`config.mk`:
```
export PLATFORM = asap7
export DESIGN_NAME = fft_bfly_pipe
export DESIGN_NICKNAME = d
export VERILOG_FILES = /design/src/rtl/fft_bfly_pipe.sv
export SDC_FILE = /design/constraint.sdc
export NUM_CORES = 2
export LEC_CHECK = 0
export BUFFER_PORTS_ARGS = -buffer_cell BUFx2_ASAP7_75t_R
export CORE_UTILIZATION = 27
export CORNER = BC
export CTS_CLUSTER_SIZE = 28
export DETAILED_ROUTE_END_ITERATION = 16
export GPL_ROUTABILITY_DRIVEN = 0
export PLACE_DENSITY = 0.44
export SLEW_MARGIN = 25
export SYNTH_ARGS = -nofsm -noshare
export SYNTH_HDL_FRONTEND = slang
export SYNTH_SLANG_ARGS = --single-unit
export TNS_END_PERCENT = 30
```
`constraint.sdc`:
```
# times in ps, capacitances in fF
create_clock -name clk -period 2130 [get_ports clk]
set_input_delay 319.5 -clock clk [delete_from_list [all_inputs] [get_ports clk]]
set_output_delay 319.5 -clock clk [all_outputs]
set_load 2 [all_outputs]
```
`src/rtl/fft_bfly_pipe.sv`:
```
// Radix-2 DIT butterfly (3-multiplier twiddle form). Latency is 4 cycles at one butterfly per cycle.
// There is no backpressure: every accepted in_valid yields one out_valid, and done pulses on the last result of each N/2 pass.
module fft_bfly_pipe #(
   parameter int N       = 16,
   parameter int DW      = 16,
   parameter int MSB     = 16,
   parameter int TW_W    = 9,
   parameter int TW_FRAC = 7,
   parameter int SCALE   = 1,
   localparam int AW     = $clog2(N/2)
) (
   input  logic                  clk,
   input  logic                  rst,
   input  logic                  in_valid,
   input  logic [AW-1:0]         in_addr,
   input  logic signed [DW-1:0]  x0_re,
   input  logic signed [DW-1:0]  x0_im,
   input  logic signed [DW-1:0]  x1_re,
   input  logic signed [DW-1:0]  x1_im,
   input  logic [MSB-1:0]        c_in,
   input  logic [MSB-1:0]        cps_in,
   input  logic [MSB-1:0]        cms_in,
   output logic                  out_valid,
   output logic [AW-1:0]         out_addr,
   output logic signed [DW-1:0]  y0_re,
   output logic signed [DW-1:0]  y0_im,
   output logic signed [DW-1:0]  y1_re,
   output logic signed [DW-1:0]  y1_im,
   output logic                  done
);

   localparam int PW = DW + TW_W + 1;
   localparam int SW = PW + 1;
   localparam int WW = DW + 1;
   localparam int BW = DW + 2;
   localparam logic [AW-1:0] LAST = AW'(N/2 - 1);

   logic                 r1_vld, r2_vld, r3_vld;
   logic [AW-1:0]        r1_addr, r2_addr, r3_addr;
   logic signed [DW-1:0] r1_x0_re, r1_x0_im, r1_a, r1_b;
   logic signed [TW_W-1:0] r1_c, r1_p, r1_m;
   logic signed [DW-1:0] r2_x0_re, r2_x0_im, r3_x0_re, r3_x0_im;
   logic signed [PW-1:0] r2_t, r2_pr, r2_pi;
   logic signed [WW-1:0] r3_wr, r3_wi;
   logic [AW-1:0]        r_cnt;

   logic signed [WW-1:0] w_d;
   logic signed [PW-1:0] w_d_x, w_a_x, w_b_x, w_c_x, w_p_x, w_m_x;
   logic signed [SW-1:0] w_re_sum, w_im_sum, w_re_sh, w_im_sh;
   logic signed [BW-1:0] w_sr0, w_si0, w_sr1, w_si1;
   logic signed [DW-1:0] w_y0_re, w_y0_im, w_y1_re, w_y1_im;
   logic                 w_unused;

   assign w_d   = WW'(r1_a) - WW'(r1_b);
   assign w_d_x = PW'(w_d);
   assign w_a_x = PW'(r1_a);
   assign w_b_x = PW'(r1_b);
   assign w_c_x = PW'(r1_c);
   assign w_p_x = PW'(r1_p);
   assign w_m_x = PW'(r1_m);

   // Products are shifted before truncating to WW bits, so rounding is always toward minus infinity.
   assign w_re_sum = SW'(r2_t) + SW'(r2_pr);
   assign w_im_sum = SW'(r2_pi) - SW'(r2_t);
   assign w_re_sh  = w_re_sum >>> TW_FRAC;
   assign w_im_sh  = w_im_sum >>> TW_FRAC;

   assign w_sr0 = BW'(r3_x0_re) + BW'(r3_wr);
   assign w_si0 = BW'(r3_x0_im) + BW'(r3_wi);
   assign w_sr1 = BW'(r3_x0_re) - BW'(r3_wr);
   assign w_si1 = BW'(r3_x0_im) - BW'(r3_wi);

   assign w_y0_re = (SCALE != 0) ? w_sr0[DW:1] : w_sr0[DW-1:0];
   assign w_y0_im = (SCALE != 0) ? w_si0[DW:1] : w_si0[DW-1:0];
   assign w_y1_re = (SCALE != 0) ? w_sr1[DW:1] : w_sr1[DW-1:0];
   assign w_y1_im = (SCALE != 0) ? w_si1[DW:1] : w_si1[DW-1:0];

   assign w_unused = ^{c_in, cps_in, cms_in, w_re_sh, w_im_sh, w_sr0, w_si0, w_sr1, w_si1};

   // Data stages carry no reset; only the valid bits qualify them.
   always_ff @(posedge clk) begin
      r1_addr  <= in_addr;
      r1_x0_re <= x0_re;
      r1_x0_im <= x0_im;
      r1_a     <= x1_re;
      r1_b     <= x1_im;
      r1_c     <= c_in[TW_W-1:0];
      r1_p     <= cps_in[TW_W-1:0];
      r1_m     <= cms_in[TW_W-1:0];

      r2_addr  <= r1_addr;
      r2_x0_re <= r1_x0_re;
      r2_x0_im <= r1_x0_im;
      r2_t     <= w_c_x * w_d_x;
      r2_pr    <= w_b_x * w_m_x;
      r2_pi    <= w_a_x * w_p_x;

      r3_addr  <= r2_addr;
      r3_x0_re <= r2_x0_re;
      r3_x0_im <= r2_x0_im;
      r3_wr    <= w_re_sh[WW-1:0];
      r3_wi    <= w_im_sh[WW-1:0];
   end

   always_ff @(posedge clk) begin
      if (rst) begin
         r1_vld    <= 1'b0;
         r2_vld    <= 1'b0;
         r3_vld    <= 1'b0;
         out_valid <= 1'b0;
         done      <= 1'b0;
         out_addr  <= '0;
         y0_re     <= '0;
         y0_im     <= '0;
         y1_re     <= '0;
         y1_im     <= '0;
         r_cnt     <= '0;
      end else begin
         r1_vld    <= in_valid;
         r2_vld    <= r1_vld;
         r3_vld    <= r2_vld;
         out_valid <= r3_vld;
         done      <= r3_vld && (r_cnt == LAST);
         if (r3_vld) begin
            r_cnt    <= (r_cnt == LAST) ? '0 : r_cnt + 1'b1;
            out_addr <= r3_addr;
            y0_re    <= w_y0_re;
            y0_im    <= w_y0_im;
            y1_re    <= w_y1_re;
            y1_im    <= w_y1_im;
         end
      end
   end

endmodule

```
==> summary.txt <==
CTS
  • Postcts setup bufs: 0
  • Worst-Skew Late Latency: roughly 79 ps
  • CTS sink count: 345
  • CTS buffer count: 22
  • Root buf cell: BUFx8
  • Post-cts resize count: 0
  • Hold Buf Count CTS: 0
  • H-tree levels: 1
  • Register clock-pin slew on the reported worst setup and hold paths: 14 ps
  • Max clock buf depth: 3
  • CTS tree: done

Logic synthesis
  • Asr flop ratio synth: 0%
  • Avg Inst Size Synth: 0.123 sq um
  • Synth area leader: DFFHQNx1
  • Post-synthesis sequential area ratio: 24.0%
  • Synth top area share: 24.0%
  • Post-synthesis cell type count: 49
  • Syn_nets: 3,889
  • Number of synthesized register bits: roughly 350
  • Main synth FF type: DFFHQNx1
  • Synth Instances: 3,406
  • Mapped cell area: between 400 and 500 sq um
  • Yosys warning count: 1
  • Synth area leaders: DFFHQNx1, FAx1, XNOR2x2, INVx1, NOR2x1

Finish
  • Area Overhead vs Synth: 5.69%
  • Commonest non-fill, non-tap cell in the layout: INVx1
  • Fillers: 7,274
  • Post-Layout Cell Count: 3,847
  • Share of cells above drive strength 1: 33.5%
  • Final net count: just under 4,000
  • Finished Core Util: 28.7%
  • Commonest non-fill, non-tap cells in the layout: INVx1, NOR2x1, FAx1
  • Finished layout cell area: ~440 sq um
  • Antenna cells: 0

Drt
  • Drt first pass iters: 4
  • Routed wire per std cell: ~2.2 microns
  • Drt first-iter violations: 530
  • Vias: 24,400
  • WL final: 8.35 mm
  • Drt drc: 0
  • Final ANT Viol Nets: 0
  • Post-DR vias/cell: 6.34

STA
  • Final setup TNS: 0 ps
  • Setup violations, final: 0
  • Worst Tran Pin Value: 191 ps
  • Peak Freq: 1040 MHz
  • PnR worst setup slack: 1170 ps
  • Fin Hold WS: 22.0 ps
  • Max Slew Vio Count: 0
  • RSZ-0062 raised after global routing: false
  • Final Skew: 11.4 ps
  • Relative slew slack: about 40%
  • Final hold vios: 0
  • Fin crit share: 45.1%
  • Min Clock Period, post-route: 960 ps

Placement
  • Inst Count DP: 3,809
  • Pre-CTS WS: around 1200 ps
  • Area after DPL: 433 sq um
  • Hpwl dp: 6.90 mm
  • Port buffer count: 165

Die
  • Row count: approximately 150
  • Die area: 0.00171 sq mm
  • Die X: 41.4 microns
  • Core box area: 0.00154 sq mm
  • Starting Density: between 20% and 30%
  • Die height: between 40 and 50 microns
  • Num ports: 187

Critical path
  • Critical Path RT: 2191 ps
  • Crit path DAT: 1022 ps
  • Worst path most repeated cell: FAx1
  • CP Class: reg2reg
  • Critical Path Max Stage Delay: 144 ps
  • Cells on worst reg2reg path: 30
  • CP max FO: 17
  • Reg-to-reg slack, setup: 1170 ps
  • Slowest CP cell: FAx1
  • Nature of the critical path startpoint: flop
  • Worst r2r src: r1_b[0]
  • Reg2reg end: r2_t[22]
  • Critical Path Sink Type: flop

Worst hold path
  • Hold Crit Start: r2_x0_re[15]
  • Hold endpoint: r3_x0_re[15]
  • Worst hold stages: 1
  • Class of the worst hold path: reg2reg

GRT
  • Number of global-route vias before repair: roughly 24,000
  • GRT Total Usage: between 5 and 6%
  • Maximum number of pins on one net before global-route repair: 64
  • GRT overflow: 0
  • First-pass GRT wire length: 13.0 mm

Run
  • Max cap viols: 0

Power and ir drop
  • PD cells: roughly 6400 mW/mm^2
  • Static leakage: 305 nW
  • Total Power: 2.81 mW
  • Max rail drop VDD: 0.00227 V

Outcome
  • Status: finished, final reports clean
[final cells by class]
| class | instances | area, sq um | share of cell area (%) |
|---|---|---|---|
| Inverter | 818 | 35.8 | 8.08 |
| Clock inverter | 5 | 1.20 | 0.270 |
| Clock buffer | 33 | 9.16 | 2.07 |
| Tap cell | 363 | 10.6 | 2.39 |
| Sequential cell | 345 | 101 | 22.7 |
| Multi-Input combinational cell | 2114 | 273 | 61.7 |
| Timing Repair Buffer | 169 | 12.4 | 2.79 |
[synthesized netlist by cell type, types with 84 or more instances]
cell type,n
AND2x2,156
BUFx2,125
DFFHQNx1,345
FAx1,365
INVx1,818
MAJx2,99
NAND2x1,105
NOR2x1,381
OA211x2,84
OR2x2,149
XNOR2x2,253
XOR2x2,114
[worst max path at each step]
stage                       start  endpoint  depth (start not counted)
after global routing      r1_b[0]  r2_t[22]                         30
after detailed placement  r1_b[0]  r2_t[22]                         30
after global placement    r1_b[0]  r2_t[22]                         30
after CTS                 r1_b[0]  r2_t[22]                         30
final                     r1_b[0]  r2_t[22]                         30
after floorplan           r1_a[0]  r2_t[22]                         31
[routing by layer]
metal / up-vias / share of wire [%] / GRT usage (%) / routed length, microns
M1: 9531 / - / - / -
M2: 14100 / 47 / 15.6 / 3890
M3: 655 / 47 / 11.4 / 3900
M4: 106 / 4.5 / 1.00 / 372
M5: 0 / 2.1 / 0.855 / 179
M6: 0 / 0 / 0 / 0
M7: - / 0 / 0 / 0
[where the power goes]
| group | total, mW | switching, mW | internal (mW) | leakage, nW |
|---|---|---|---|---|
| sequential | 0.453 | 0.0719 | 0.381 | 53.1 |
| clock | 0.219 | 0.0949 | 0.125 | 9.62 |
| combinational | 2.14 | 0.957 | 1.19 | 242 |
[kinds of logic after synthesis]
group / Yosys count / synth area share, %
AOI/OAI and AO/OA: 360 / 10.5
xor gates and xnor gates: 374 / 14.3
adders and majority gates: 464 / 20.9
buffers and inverters: 947 / 10.8
DFF: 345 / 24.0
and+or+nand+nor: 916 / 19.5
[critical path, delay by kind of cell (launching register included)]
kind,cells,cell delay [ps]
AO/OA/AOI/OAI,13,281
XOR/XNOR,2,47
adder cells (fa/ha/maj),7,341
buffers and inverters,4,70
flip-flops,1,84
AND/OR/NAND/NOR,4,112
[flip-flops by register name (all words and copies together), names as in the netlist, 9 cells and up]
name,cells
r1_a,16
r1_b,16
r1_c,9
r1_m,9
r1_p,9
r1_x0_im,16
r1_x0_re,16
r2_pi,24
r2_pr,24
r2_t,24
r2_x0_im,16
r2_x0_re,16
r3_wi,17
r3_wr,17
r3_x0_im,16
r3_x0_re,16
y0_im,16
y0_re,16
y1_im,16
y1_re,16
(Power assumes the default switching activity.)
